`config.mk`:
```
export PLATFORM = ihp-sg13g2
export DESIGN_NAME = store_buffer_flat
export DESIGN_NICKNAME = d
export VERILOG_FILES = /design/src/rtl/store_buffer_if.sv /design/src/rtl/store_buffer.sv /design/src/flat_wrapper.sv
export SDC_FILE = /design/constraint.sdc
export NUM_CORES = 1
export LEC_CHECK = 0
export ABC_CLOCK_PERIOD_IN_PS = 3900
export BUFFER_PORTS_ARGS = -buffer_cell sg13g2_buf_4
export CAP_MARGIN = 20
export CORE_MARGIN = 20
export CORE_UTILIZATION = 40
export CTS_CLUSTER_SIZE = 8
export DETAILED_ROUTE_END_ITERATION = 7
export HOLD_SLACK_MARGIN = 0.02
export PLACE_DENSITY = 0.65
export SETUP_SLACK_MARGIN = 0.5
export SLEW_MARGIN = 20
export SYNTH_ARGS = -nofsm -noshare
export SYNTH_HDL_FRONTEND = slang
export SYNTH_SLANG_ARGS = --single-unit
```
`constraint.sdc`:
```
create_clock -name clk -period 3.9 [get_ports clk]
set_input_delay 0.585 -clock clk [delete_from_list [all_inputs] [get_ports clk]]
set_output_delay 0.585 -clock clk [all_outputs]
set_load 0.05 [all_outputs]
```
`src/rtl/store_buffer_if.sv`:
```
`default_nettype none
// ============================================================================
//  Module      : store_buffer_if
//  Description : Push, pop and hazard-lookup bundle of the store buffer.
//  Revision    : 1.0 - initial release
// ============================================================================
interface store_buffer_if;
    logic        push_valid;
    logic        push_ready;
    logic [31:0] push_addr;
    logic [1:0]  push_size;
    logic [31:0] push_data;
    logic        push_err;
    logic        out_valid;
    logic        out_ready;
    logic [31:0] out_addr;
    logic [1:0]  out_size;
    logic [31:0] out_data;
    logic        chk_valid;
    logic [31:0] chk_addr;
    logic        chk_hit;
    logic        empty;

    modport master (
        output push_valid, push_addr, push_size, push_data, out_ready,
               chk_valid, chk_addr,
        input  push_ready, push_err, out_valid, out_addr, out_size, out_data,
               chk_hit, empty
    );

    modport slave (
        input  push_valid, push_addr, push_size, push_data, out_ready,
               chk_valid, chk_addr,
        output push_ready, push_err, out_valid, out_addr, out_size, out_data,
               chk_hit, empty
    );
endinterface
`default_nettype wire

```
`src/rtl/store_buffer.sv`:
```
`default_nettype none
// ============================================================================
//  Module      : store_buffer
//  Description : In-order FIFO of committed stores feeding the D-cache merge,
//                with a word-address hazard lookup for the load path.
//  Revision    : 1.0 - initial release
// ============================================================================
module store_buffer #(
    parameter int DEPTH = 4
) (
    input  wire              clk,
    input  wire              rst,
    store_buffer_if.slave    bus
);
    localparam int c_AW = $clog2(DEPTH);
    localparam logic [c_AW:0] c_PTR_ONE = {{c_AW{1'b0}}, 1'b1};

    logic [31:0] r_addr_mem [DEPTH];
    logic [1:0]  r_size_mem [DEPTH];
    logic [31:0] r_data_mem [DEPTH];

    logic [c_AW:0]   r_wr_ptr;
    logic [c_AW:0]   r_rd_ptr;
    logic            r_push_err;

    logic [c_AW-1:0] w_wr_idx;
    logic [c_AW-1:0] w_rd_idx;
    logic [c_AW:0]   w_count;
    logic            w_full;
    logic            w_empty;
    logic            w_push_fire;
    logic            w_misaligned;
    logic            w_write;
    logic            w_pop;
    logic [DEPTH-1:0] w_match;

    assign w_wr_idx = r_wr_ptr[c_AW-1:0];
    assign w_rd_idx = r_rd_ptr[c_AW-1:0];
    assign w_count  = r_wr_ptr - r_rd_ptr;
    assign w_empty  = (r_wr_ptr == r_rd_ptr);
    assign w_full   = (r_wr_ptr[c_AW] != r_rd_ptr[c_AW]) && (w_wr_idx == w_rd_idx);

    // Misaligned stores are still handshaken so the MEM stage never stalls on them.
    assign w_misaligned = ((bus.push_size == 2'b01) && bus.push_addr[0]) ||
                          (bus.push_size[1] && (bus.push_addr[1:0] != 2'b00));
    assign w_push_fire  = bus.push_valid && !w_full;
    assign w_write      = w_push_fire && !w_misaligned;
    assign w_pop        = !w_empty && bus.out_ready;

    always_ff @(posedge clk) begin
        if (w_write) begin
            r_addr_mem[w_wr_idx] <= bus.push_addr;
            r_size_mem[w_wr_idx] <= bus.push_size;
            r_data_mem[w_wr_idx] <= bus.push_data;
        end
    end

    always_ff @(posedge clk) begin
        if (rst) begin
            r_wr_ptr   <= '0;
            r_rd_ptr   <= '0;
            r_push_err <= 1'b0;
        end else begin
            if (w_write) begin
                r_wr_ptr <= r_wr_ptr + c_PTR_ONE;
            end
            if (w_pop) begin
                r_rd_ptr <= r_rd_ptr + c_PTR_ONE;
            end
            r_push_err <= w_push_fire && w_misaligned;
        end
    end

    // An entry is live when its distance from the head is below the occupancy.
    generate
        for (genvar gi = 0; gi < DEPTH; gi++) begin : g_hit
            logic [c_AW-1:0] w_off;
            assign w_off = c_AW'(gi) - w_rd_idx;
            assign w_match[gi] = ({1'b0, w_off} < w_count) &&
                                 (r_addr_mem[gi][31:2] == bus.chk_addr[31:2]);
        end
    endgenerate

    assign bus.push_ready = !w_full;
    assign bus.push_err   = r_push_err;
    assign bus.out_valid  = !w_empty;
    assign bus.out_addr   = w_empty ? 32'h0 : r_addr_mem[w_rd_idx];
    assign bus.out_size   = w_empty ? 2'b00 : r_size_mem[w_rd_idx];
    assign bus.out_data   = w_empty ? 32'h0 : r_data_mem[w_rd_idx];
    assign bus.chk_hit    = bus.chk_valid && (|w_match);
    assign bus.empty      = w_empty;

endmodule
`default_nettype wire

```
`src/flat_wrapper.sv`:
```
// flat-port wrapper written by rule: the top's interface ports become plain ports
module store_buffer_flat 
#(
    parameter int DEPTH = 4
)
  (clk, rst, bus_push_valid, bus_push_addr, bus_push_size, bus_push_data, bus_out_ready, bus_chk_valid, bus_chk_addr, bus_push_ready, bus_push_err, bus_out_valid, bus_out_addr, bus_out_size, bus_out_data, bus_chk_hit, bus_empty);
  store_buffer_if bus_i ();
  input  wire clk;
  input  wire rst;
  input wire logic [$bits(bus_i.push_valid)-1:0] bus_push_valid;
  input wire logic [$bits(bus_i.push_addr)-1:0] bus_push_addr;
  input wire logic [$bits(bus_i.push_size)-1:0] bus_push_size;
  input wire logic [$bits(bus_i.push_data)-1:0] bus_push_data;
  input wire logic [$bits(bus_i.out_ready)-1:0] bus_out_ready;
  input wire logic [$bits(bus_i.chk_valid)-1:0] bus_chk_valid;
  input wire logic [$bits(bus_i.chk_addr)-1:0] bus_chk_addr;
  output wire logic [$bits(bus_i.push_ready)-1:0] bus_push_ready;
  output wire logic [$bits(bus_i.push_err)-1:0] bus_push_err;
  output wire logic [$bits(bus_i.out_valid)-1:0] bus_out_valid;
  output wire logic [$bits(bus_i.out_addr)-1:0] bus_out_addr;
  output wire logic [$bits(bus_i.out_size)-1:0] bus_out_size;
  output wire logic [$bits(bus_i.out_data)-1:0] bus_out_data;
  output wire logic [$bits(bus_i.chk_hit)-1:0] bus_chk_hit;
  output wire logic [$bits(bus_i.empty)-1:0] bus_empty;
  assign bus_i.push_valid = bus_push_valid;
  assign bus_i.push_addr = bus_push_addr;
  assign bus_i.push_size = bus_push_size;
  assign bus_i.push_data = bus_push_data;
  assign bus_i.out_ready = bus_out_ready;
  assign bus_i.chk_valid = bus_chk_valid;
  assign bus_i.chk_addr = bus_chk_addr;
  assign bus_push_ready = bus_i.push_ready;
  assign bus_push_err = bus_i.push_err;
  assign bus_out_valid = bus_i.out_valid;
  assign bus_out_addr = bus_i.out_addr;
  assign bus_out_size = bus_i.out_size;
  assign bus_out_data = bus_i.out_data;
  assign bus_chk_hit = bus_i.chk_hit;
  assign bus_empty = bus_i.empty;
  store_buffer #(.DEPTH(DEPTH)) u_core (.clk(clk), .rst(rst), .bus(bus_i));
endmodule
```
==> metrics.txt, run 1 <==
DR vias=8303; DP Area=29000 µm²; area added between synthesis and finish=23.2%; P_leak=2.14 µW; GRT Total Usage=7.75%; root buf cell=buf_8; critical path capture point type=primary output; Final Hold Viols=0; flop2flop setup slack=1.46 ns; # Taps=0; NumNets Final=1553; Slowest-stage cell, CP=nand4_1; Hold Crit Depth=1; f_max=359 MHz; top_reg_cell synth=dfrbpq_1; GRT overflow=0; max-fanout violation count=0; sequential area share after synthesis=53.0%; Clock Tree Buf Depth=3; min-delay worst type=reg2reg; setup repair after global routing missed its margin=no; ANT nets after route=0; Reg2Reg Launch Point=u_core.r_rd_ptr[0]; worst path cell trace=buf_1 -> nand2b_1 -> nand4_1 -> buf_1 -> buf_2 -> buf_1 -> and2_1 -> buf_4; CP max stage delay=0.57 ns; synth top area cells=dfrbpq_1, mux2_1, mux4_1; count of maximum capacitance violations=0; synthesized area=25200 µm²; Mapped Cells=948; Slew headroom=73.2%; Synth Area per Inst=26.6 µm²; pin count of the biggest net entering global routing=9; crit path DAT=2.20 ns; Routed Wire Length=50.4 mm; FF-to-FF End=u_core.r_data_mem[1][2]; core region area=61700 µm²; post-synthesis register bit count=273; Final Non-Filler Cells=1455; Clock Skew=0.00967 ns; outcome=completed; Tmin final=2.78 ns; Die W=291 µm; Worst Hold End=u_core.r_addr_mem[1][1]; setup TNS=0 ns; critical path class=reg2out; share of layout cells above drive strength 1=15.9%; vias per cell=5.71; synth warn=1; htree depth=3; DP HPWL=39.7 mm; TritonCTS buffer count=44; Hold Startpoint=u_core.r_addr_mem[1][1]; n_diodes=0; pwr dens=297 nW/µm²; Post-CTS Setup Inserts=0; clock-pin slew on the worst setup and hold paths=0.03 ns; worst vdd ir=7.88 mV; Post-synth top cells=dfrbpq_1, mux2_1, xnor2_1; CP Buf/Inv Count=5; Worst-Skew Late Latency=0.31 ns; IO buf count=171; Slew Limit Fails=0; Site Rows=65; Slew @ Worst Pin=0.671 ns; design area=31100 µm²; CP Launch Type=flop; most frequent CP cell=buf_1; DRT Pass-1 Iters=4; initial antenna violation count=0; setup violators final=0; Residual DRC=0; # hold bufs at CTS=0; Initial Util=40.9%; Critical Path RT=3.31 ns; Total Power=9230 µW; cell family with most CP delay=buffers and inverters; CTS sink cnt=273; Placer Congestion=0.514; cell taking the most area after synthesis=dfrbpq_1; IO Count=174; Yosys top cell area share=53.0%; most common cell in the netlist=dfrbpq_1; die height=291 µm; Post-CTS Resized=0; initial drt markers=322; number of global-route vias before repair=9327; placed cells=1404; CTS tree=done; Max FO, Critical Path=8; Yosys cell types=31; WL per Instance=34.7 µm; r2r worst-path depth=8; first-pass GRT wire length=74.3 mm; final period utilization=71.3%; Die Area=84800 µm²
-- metal layers --
layer / wire length (µm) / track usage [%]
Metal2: 26900 / 18.6
Metal3: 23000 / 13.0
Metal4: 514 / 0
Metal5: 54 / 0
-- logic make-up after synthesis --
group                  count (synthesis)  share of synthesized area, %
buffers and inverters                 65                          4.99
multiplexers                         330                          28.9
AO/OA/AOI/OAI                         11                         0.416
other                                  1                        0.0287
flip-flops                           273                          53.0
XOR/XNOR                             128                          7.36
AND/OR/NAND/NOR                      140                          5.31
-- cell type report --
cell class,count,area (µm²)
tie,273,1980
timing repair buffer,245,3030
fill,3305,30600
multi-input combinational,609,10600
clock inverter,1,5.44
clock buffer,50,2070
inverter,4,23.6
sequential,273,13400
-- power by group --
| part | internal, µW | switching (µW) | total, µW |
|---|---|---|---|
| clock network | 1690 | 856 | 2550 |
| registers | 4630 | 294 | 4930 |
| logic | 952 | 798 | 1750 |
| total | 7280 | 1950 | 9230 |
-- state kept, by name, summed over array words and instances, names as in the netlist, named ones only --
register,count
u_core.r_data_mem,128
u_core.bus.push_err,1
u_core.r_size_mem,8
u_core.r_rd_ptr,3
u_core.r_wr_ptr,3
u_core.r_addr_mem,128
-- layout by cell type, fill, tap and decap left out, drive strengths merged, types with 18 or more instances in the layout --
cell | synthesis | layout
buf | 61 | 295
dfrbpq | 273 | 273
nor4 | 18 | 18
and2 | 67 | 67
xor2 | 59 | 59
xnor2 | 69 | 69
mux4 | 66 | 66
mux2 | 264 | 264
nand4 | 22 | 22
tiehi | 1 | 273
-- worst max path at each step --
stage,from,endpoint,depth (start not counted)
2_1_floorplan,bus_chk_addr[12],bus_chk_hit,6
3_3_place_gp,bus_push_addr[1],u_core.r_data_mem[1][5],8
3_5_place_dp,bus_push_addr[1],u_core.r_data_mem[1][1],8
4_1_cts,u_core.r_rd_ptr[0],bus_out_addr[22],8
5_1_grt,u_core.r_rd_ptr[0],bus_out_addr[21],8
6_report,u_core.r_rd_ptr[0],bus_out_addr[22],8
-- worst register-to-register path: stages, from the launching register on --
cell,delay [ns]
dfrbpq_1,0.20
buf_1,0.14
nand2b_1,0.15
nand4_1,0.16
nand3_1,0.32
nor3_1,0.58
buf_1,0.30
buf_1,0.25
mux2_1,0.21
-- per-stage QoR --
stage / setup slack [ns] / hold WS (ns) / util [%]
after floorplan: 1.80 / 0.298 / -
after global placement: 1.24 / 0.308 / 47.0
after detailed placement: 1.18 / 0.310 / 47.0
after CTS: 1.00 / 0.317 / 50.4
after global routing: 0.835 / 0.324 / 50.4
final: 1.12 / 0.315 / 50.4
Power figures use the tool's default switching activity.
==> inputs of run 2 (changes only) <==
Settings changed: ABC_CLOCK_PERIOD_IN_PS 3900 to 2800.
Clock period 3.9 ns to 2.8 ns, I/O delays scaled along.
==> run 2 against run 1 <==
  * Largest cell class unchanged
  * Combinational power rose by 41%
  * Clock power rose by 39%
  * Critical endpoint is now bus_chk_hit
  * Sequential cell count did not move
  * Critical path type unchanged
  * Critical path depth fell by 1
  * Count of clock-buffer cells in the layout did not move
  * Final cell count rose by 0.76%
  * Setup slack got worse by 0.46 ns
  * First-iteration DRC count fell by 3.7%
  * Register-to-register slack got worse by 0.74 ns
  * Wire length barely moved
  * Highest routed layer unchanged
==> metrics.txt, run 2 (synthesized netlist as in run 1, its figures left out) <==
core region area=61700 µm² (unchanged); crit path from=u_core.r_addr_mem[0][2] (was u_core.r_rd_ptr[0]); FF-to-FF End=u_core.r_data_mem[3][10] (was u_core.r_data_mem[1][2]); P_leak=2.13 µW (was 2.14 µW); Internal Power=10100 µW (was 7280 µW); DR vias=8368 (was 8303); Worst-Skew Late Latency=0.31 ns (about the same); die height=291 µm (unchanged); cell family with most CP delay=simple AND/OR/NAND/NOR gates (was buffers and inverters); Metal2 WL=26.7 mm (was 26.9 mm); critical path class=reg2out (unchanged); TritonCTS buffer count=44 (unchanged); Worst Hold End=u_core.bus.push_err (was u_core.r_addr_mem[1][1]); switching portion of total power=21.2% (was 21.1%); DRT Pass-1 Iters=4 (unchanged); largest registers=u_core.r_addr_mem (128), u_core.r_data_mem (128), u_core.r_size_mem (8) (unchanged); flop2flop setup slack=0.72 ns (was 1.46 ns); Max FO, Critical Path=3 (was 8); Clock Skew=0.00872 ns (was 0.00967 ns); Initial Util=40.9% (unchanged); root buf cell=buf_8 (unchanged); number of global-route vias before repair=9363 (was 9327); max-fanout violation count=0 (unchanged); IO buf count=171 (unchanged); share of layout cells above drive strength 1=16.7% (was 15.9%); critical path capture point type=primary output (unchanged); htree depth=3 (unchanged); Slew @ Worst Pin=0.453 ns (was 0.671 ns); Final Hold Viols=0 (unchanged); IO Count=174 (unchanged); count of maximum capacitance violations=0 (unchanged); Routed Wire Length=50.5 mm (was 50.4 mm); f_max=467 MHz; pin count of the biggest net entering global routing=9 (unchanged); r2r worst-path depth=8 (unchanged); Residual DRC=0 (unchanged); n_diodes=0 (unchanged); initial antenna violation count=0 (unchanged); # Taps=0 (unchanged); Slew Limit Fails=0 (unchanged); Metal4 WL=529 µm (was 514 µm); setup TNS=0 ns (unchanged); first-pass GRT wire length=73.8 mm (was 74.3 mm); CTS sink cnt=273 (unchanged); Clock Tree Buf Depth=3 (unchanged); Metal3 wire length=23.2 mm (was 23.0 mm); clock-pin slew on the worst setup and hold paths=0.03 ns (about the same); crit path DAT=1.72 ns (was 2.20 ns); clock share of power=27.6% (about the same); setup violators final=0 (unchanged); Die W=291 µm (unchanged); CP max stage delay=0.24 ns (was 0.57 ns); Hold Crit Depth=3 (was 1); CP Buf/Inv Count=1 (was 5); NumNets Final=1564 (was 1553); Reg2Reg Launch Point=u_core.r_rd_ptr[0] (unchanged); Slowest-stage cell, CP=nand4_1 (unchanged); GRT Total Usage=7.73% (was 7.75%); CP Launch Type=flop (unchanged); Min Hold Slack=0.274 ns (was 0.315 ns); GRT overflow=0 (unchanged); DP HPWL=39.6 mm (was 39.7 mm); area added between synthesis and finish=23.7% (was 23.2%); Die Area=84800 µm² (unchanged); CTS tree=done (unchanged); WL per Instance=34.4 µm (was 34.7 µm); Hold Startpoint=bus_push_valid (was u_core.r_addr_mem[1][1]); Placer Congestion=0.513 (was 0.514); worst path cell trace=xor2_1 -> nor4_2 -> nand4_1 -> nor4_1 -> a22oi_1 -> a21oi_1 -> buf_4 (was buf_1 -> nand2b_1 -> nand4_1 -> buf_1 -> buf_2 -> buf_1 -> and2_1 -> buf_4); final period utilization=76.6%; most frequent cells in the layout=dfrbpq_1, tiehi, mux2_1 (unchanged); Site Rows=65 (unchanged); pwr dens=412 nW/µm² (was 297 nW/µm²); worst vdd ir=10.1 mV (was 7.88 mV); vias per cell=5.71 (about the same); register area=13400 µm² (unchanged); fillcell total=3303 (was 3305); Slew headroom=81.9% (was 73.2%); outcome=completed (unchanged); initial drt markers=310 (was 322); ANT nets after route=0 (unchanged); min-delay worst type=in2reg (was reg2reg); Flop pwr share=53.2% (was 53.4%); Tmin final=2.14 ns; P_sw=2730 µW (was 1950 µW); Logic pwr share=19.2% (was 19.0%); area occupied by multi-input gates=10600 µm² (about the same); Critical Path RT=2.38 ns (was 3.31 ns); setup repair after global routing missed its margin=no (unchanged)
## run 2: changes by cell type in the layout (fill, tap and decap cells not counted)
cell / change
buf_2: +7
buf_4: +4
nor4_2: +2
nor4_1: -2
## run 2: metrics by stage
| step | cell area (µm²) | std cells | util, % | total power [µW] | setup slack, ns |
|---|---|---|---|---|---|
| 4_1_cts | 31200 | 1462 | 50.5 | 12900 | 0.562 |
| 2_1_floorplan | 27200 | 1220 | - | 8520 | 0.990 |
| 3_3_place_gp | 29100 | 1411 | 47.2 | 9340 | 0.542 |
| 5_1_grt | 31200 | 1466 | 50.6 | 13300 | 0.496 |
| 3_5_place_dp | 29100 | 1411 | 47.2 | 9360 | 0.505 |
| 6_report | 31200 | 1466 | 50.6 | 12900 | 0.656 |
## run 2: repair_timing
action,in CTS,in global routing
endpoints found under the setup margin,0,64
hold buffers,0,0
resized for setup,0,3
setup buffers,0,4
## run 2: final cells by class
class	instances	share of cell area, %
Tie cell	273	6.34
Clock buffer	50	6.63
Sequential cell	273	42.8
Multi-Input combinational cell	609	34.0
Inverter	4	0.0755
Timing Repair Buffer	256	10.1
Clock inverter	1	0.0174
## run 2: routing by layer
layer	global-route usage (%)	vias to the layer above	part of all wire (%)
Metal5	0	-	0.014
Metal1	-	4486	-
Metal3	12.9	77	46
Metal4	0	2	1.0
Metal2	18.6	3803	53
## run 2: how the worst max path moves through the flow
stage | depth (start not counted) | to | slack, ns
5_1_grt | 8 | bus_out_data[16] | 0.50
3_3_place_gp | 8 | u_core.r_data_mem[2][31] | 0.54
6_report | 7 | bus_chk_hit | 0.66
4_1_cts | 8 | bus_out_addr[18] | 0.56
3_5_place_dp | 8 | u_core.r_data_mem[2][3] | 0.51
2_1_floorplan | 10 | u_core.r_addr_mem[2][13] | 0.99
## run 2: tightest hold or removal path, stage by stage
cell and delay (ns):
buf_4 0.06, nand2_1 0.03, nor3_1 0.03
## run 2: power by group through the flow
stage,Combinational (µW),Sequential [µW],Clock (µW)
after floorplan,1770,6750,0
after global placement,2460,6880,0
after detailed placement,2470,6900,0
after CTS,2490,6860,3590
after global routing,2650,6930,3730
final,2470,6850,3550
==> inputs of run 3 (changes only) <==
Settings changed: ABC_AREA set to 1, ABC_CLOCK_PERIOD_IN_PS 2800 to 2210.
Clock period 2.8 ns to 2.21 ns, I/O delays scaled along.
==> run 3 against run 2 <==
  * Wire length increased by 32%
  * First-iteration DRC count increased by 140%
  * Register-to-register slack got worse by 0.13 ns
  * Sequential power up 26%
  * Final cell count grew 72%
  * Highest routed layer is now Metal4
==> metrics.txt, run 3 <==
DP Area=32100 µm² (was 29100 µm²); area added between synthesis and finish=33.7% (was 23.7%); Placer Congestion=0.517 (was 0.513); Slew headroom=90.7% (was 81.9%); fillcell total=3799 (was 3303); Slowest-stage cell, CP=dfrbpq_2 (was nand4_1); outcome=completed (unchanged); Critical Path RT=1.88 ns (was 2.38 ns); f_max=566 MHz; initial antenna violation count=0 (unchanged); Clock Skew=0.00759 ns (was 0.00872 ns); IO buf count=171 (unchanged); clock-pin slew on the worst setup and hold paths=0.02 ns (was 0.03 ns); critical path class=reg2out (unchanged); Final Hold Viols=0 (unchanged); CP Launch Type=flop (unchanged); Routed Wire Length=66.7 mm (was 50.5 mm); crit path DAT=1.43 ns (was 1.72 ns); TritonCTS buffer count=44 (unchanged); Max FO, Critical Path=4 (was 3); GRT Total Usage=9.39% (was 7.73%); cell taking the most area after synthesis=dfrbpq_1 (unchanged); setup TNS=0 ns (unchanged); synth warn=1 (unchanged); Clock Tree Buf Depth=3 (unchanged); CP max stage delay=0.20 ns (was 0.24 ns); commonest non-fill, non-tap cell in the layout=nand2_1; post-synthesis register bit count=273 (unchanged); most frequent cells in the layout=nand2_1, tiehi, dfrbpq_1 (was dfrbpq_1, tiehi, mux2_1); largest registers=u_core.r_addr_mem (128), u_core.r_data_mem (128), u_core.r_size_mem (8) (unchanged); pwr dens=458 nW/µm² (was 412 nW/µm²); critical path capture point type=primary output (unchanged); htree depth=3 (unchanged); setup violators final=0 (unchanged); root buf cell=buf_8 (unchanged); CTS tree=done (unchanged); initial drt markers=757 (was 310); Site Rows=68 (was 65); NumNets Final=2619 (was 1564); worst vdd ir=7.89 mV (was 10.1 mV); DP HPWL=51.8 mm (was 39.6 mm); final period utilization=79.9%; synth top area cells=dfrbpq_1, nand2_1, o21ai_1 (was dfrbpq_1, mux2_1, mux4_1); top_reg_cell synth=dfrbpq_1 (unchanged); xor/xnor share of the synthesized area=4.24% (was 7.36%); Slew Limit Fails=0 (unchanged); # Taps=0 (unchanged); post-synthesis mux area share=0% (was 28.9%); Die Area=91100 µm² (was 84800 µm²); sequential area share after synthesis=48.8% (was 53.0%); Worst-Skew Late Latency=0.31 ns (about the same); CTS sink cnt=273 (unchanged); Min Hold Slack=0.186 ns (was 0.274 ns); P_leak=2.17 µW (was 2.13 µW); WL per Instance=26.5 µm (was 34.4 µm); Hold Crit Depth=2 (was 3); Synth Area per Inst=14.3 µm² (was 26.6 µm²); Yosys top cell area share=48.8% (was 53.0%); most common cell in the netlist=nand2_1 (was dfrbpq_1); DRT Pass-1 Iters=5 (was 4); design area=36600 µm² (was 31200 µm²); die height=302 µm (was 291 µm); first-pass GRT wire length=99.2 mm (was 73.8 mm); setup repair after global routing missed its margin=yes (was no); Tmin final=1.77 ns; placed cells=2431 (was 1411); GRT overflow=0 (unchanged); fraction of the mapped netlist area in compound gates=14.6% (was 0.416%); min-delay worst type=in2reg (unchanged); vias per cell=5.53 (was 5.71); pin count of the biggest net entering global routing=9 (unchanged); worst path cell trace=buf_2 -> nand2_2 -> nand2_1 -> nand2_2 -> xnor2_1 -> nand2_1 -> nand3_1 -> nand2_1 -> nor2_2 -> nor2b_2 -> buf_8 (was xor2_1 -> nor4_2 -> nand4_1 -> nor4_1 -> a22oi_1 -> a21oi_1 -> buf_4); max-fanout violation count=0 (unchanged); Die W=302 µm (was 291 µm); Residual DRC=0 (unchanged); Slew @ Worst Pin=0.233 ns (was 0.453 ns); share of layout cells above drive strength 1=17.2% (was 16.7%); synthesized area=27400 µm² (was 25200 µm²); IO Count=174 (unchanged); Total Power=16800 µW (was 12900 µW); number of global-route vias before repair=14100 (was 9363); Yosys cell types=26 (was 31); n_diodes=0 (unchanged); Mapped Cells=1924 (was 948); DR vias=13900 (was 8368); count of maximum capacitance violations=0 (unchanged); Initial Util=40.8% (was 40.9%); r2r worst-path depth=13 (was 8); largest family of logic cells by synthesized area=simple AND/OR/NAND/NOR gates (was multiplexers); core region area=67200 µm² (was 61700 µm²); ANT nets after route=0 (unchanged); Post-synth top cells=nand2_1, dfrbpq_1, o21ai_1 (was dfrbpq_1, mux2_1, xnor2_1); post-synthesis simple-gate area fraction=23.7% (was 5.31%); Final Non-Filler Cells=2521 (was 1466); most frequent CP cell=nand2_1
[run 3: cell count changes in the layout (fill, tap and decap cells not counted), sizes merged, moves of 22 or more]
cell    before  now
buf        306  462
nand3        4  132
nor2         8  183
and2        67    1
nand4       22    0
a21oi        4  188
o21ai        4  228
nand2b       2  111
nand2        5  379
mux4        66    0
inv          5  172
xor2        59    8
mux2       264    0
[run 3: repair_timing]
action	4_1_cts	5_1_grt
endpoints found under the hold margin	0	0
pin swaps	29	21
setup buffers	21	18
gates resized for setup	248	84
hold buffers	0	0
setup endpoints to repair	192	205
[run 3: layout make-up]
type	instances	area [µm²]	share of cell area, %
clock buffers	50	2070	5.65
clock inverters	1	5.44	0.0149
inverters	171	967	2.64
multi-input cells	1341	12100	33.0
flip-flops and latches	273	13400	36.5
tie cells	273	1980	5.41
repair buffers	412	6130	16.7
[run 3: logic make-up after synthesis]
family | Yosys count
other | 1
DFF | 273
AOI/OAI and AO/OA | 434
xor gates and xnor gates | 80
buffers and inverters | 309
and+or+nand+nor | 827
[run 3: worst paths after layout]
path,from,endpoint,slack [ns]
min,rst,u_core.bus.push_err,0.19
max reg2reg,u_core.r_rd_ptr[0],u_core.r_addr_mem[1][21],0.59
max,u_core.r_rd_ptr[1],bus_chk_hit,0.44
min reg2reg,u_core.r_data_mem[1][20],u_core.r_data_mem[1][20],0.28
[run 3: where the power goes]
part           switching [µW]  total [µW]  internal [µW]
combinational            1900        3620           1720
clock                    1560        4550           2980
sequential                502        8620           8120
total                    3960       16800          12800
[run 3: critical path: cells and delay by family (launching register included)]
family	cells	cell delay [ns]
xor+xnor	1	0.12
buf+inv	2	0.18
flops	1	0.20
simple gates	8	0.62
[run 3: routing by layer]
layer | GRT usage, % | vias up | routed length [µm] | part of all wire, %
Metal1 | - | 7276 | - | -
Metal2 | 23.0 | 6341 | 34900 | 52
Metal3 | 15.2 | 329 | 29600 | 44
Metal4 | 0.132 | 0 | 2250 | 3.4
Metal5 | 0 | - | 0 | 0
[run 3: metrics by stage]
step / util, % / setup slack [ns]
global placement: 47.7 / 0.297
detailed placement: 47.7 / 0.250
CTS: 53.4 / 0.422
global route: 54.5 / 0.289
floorplan: - / 0.492
finish: 54.5 / 0.444
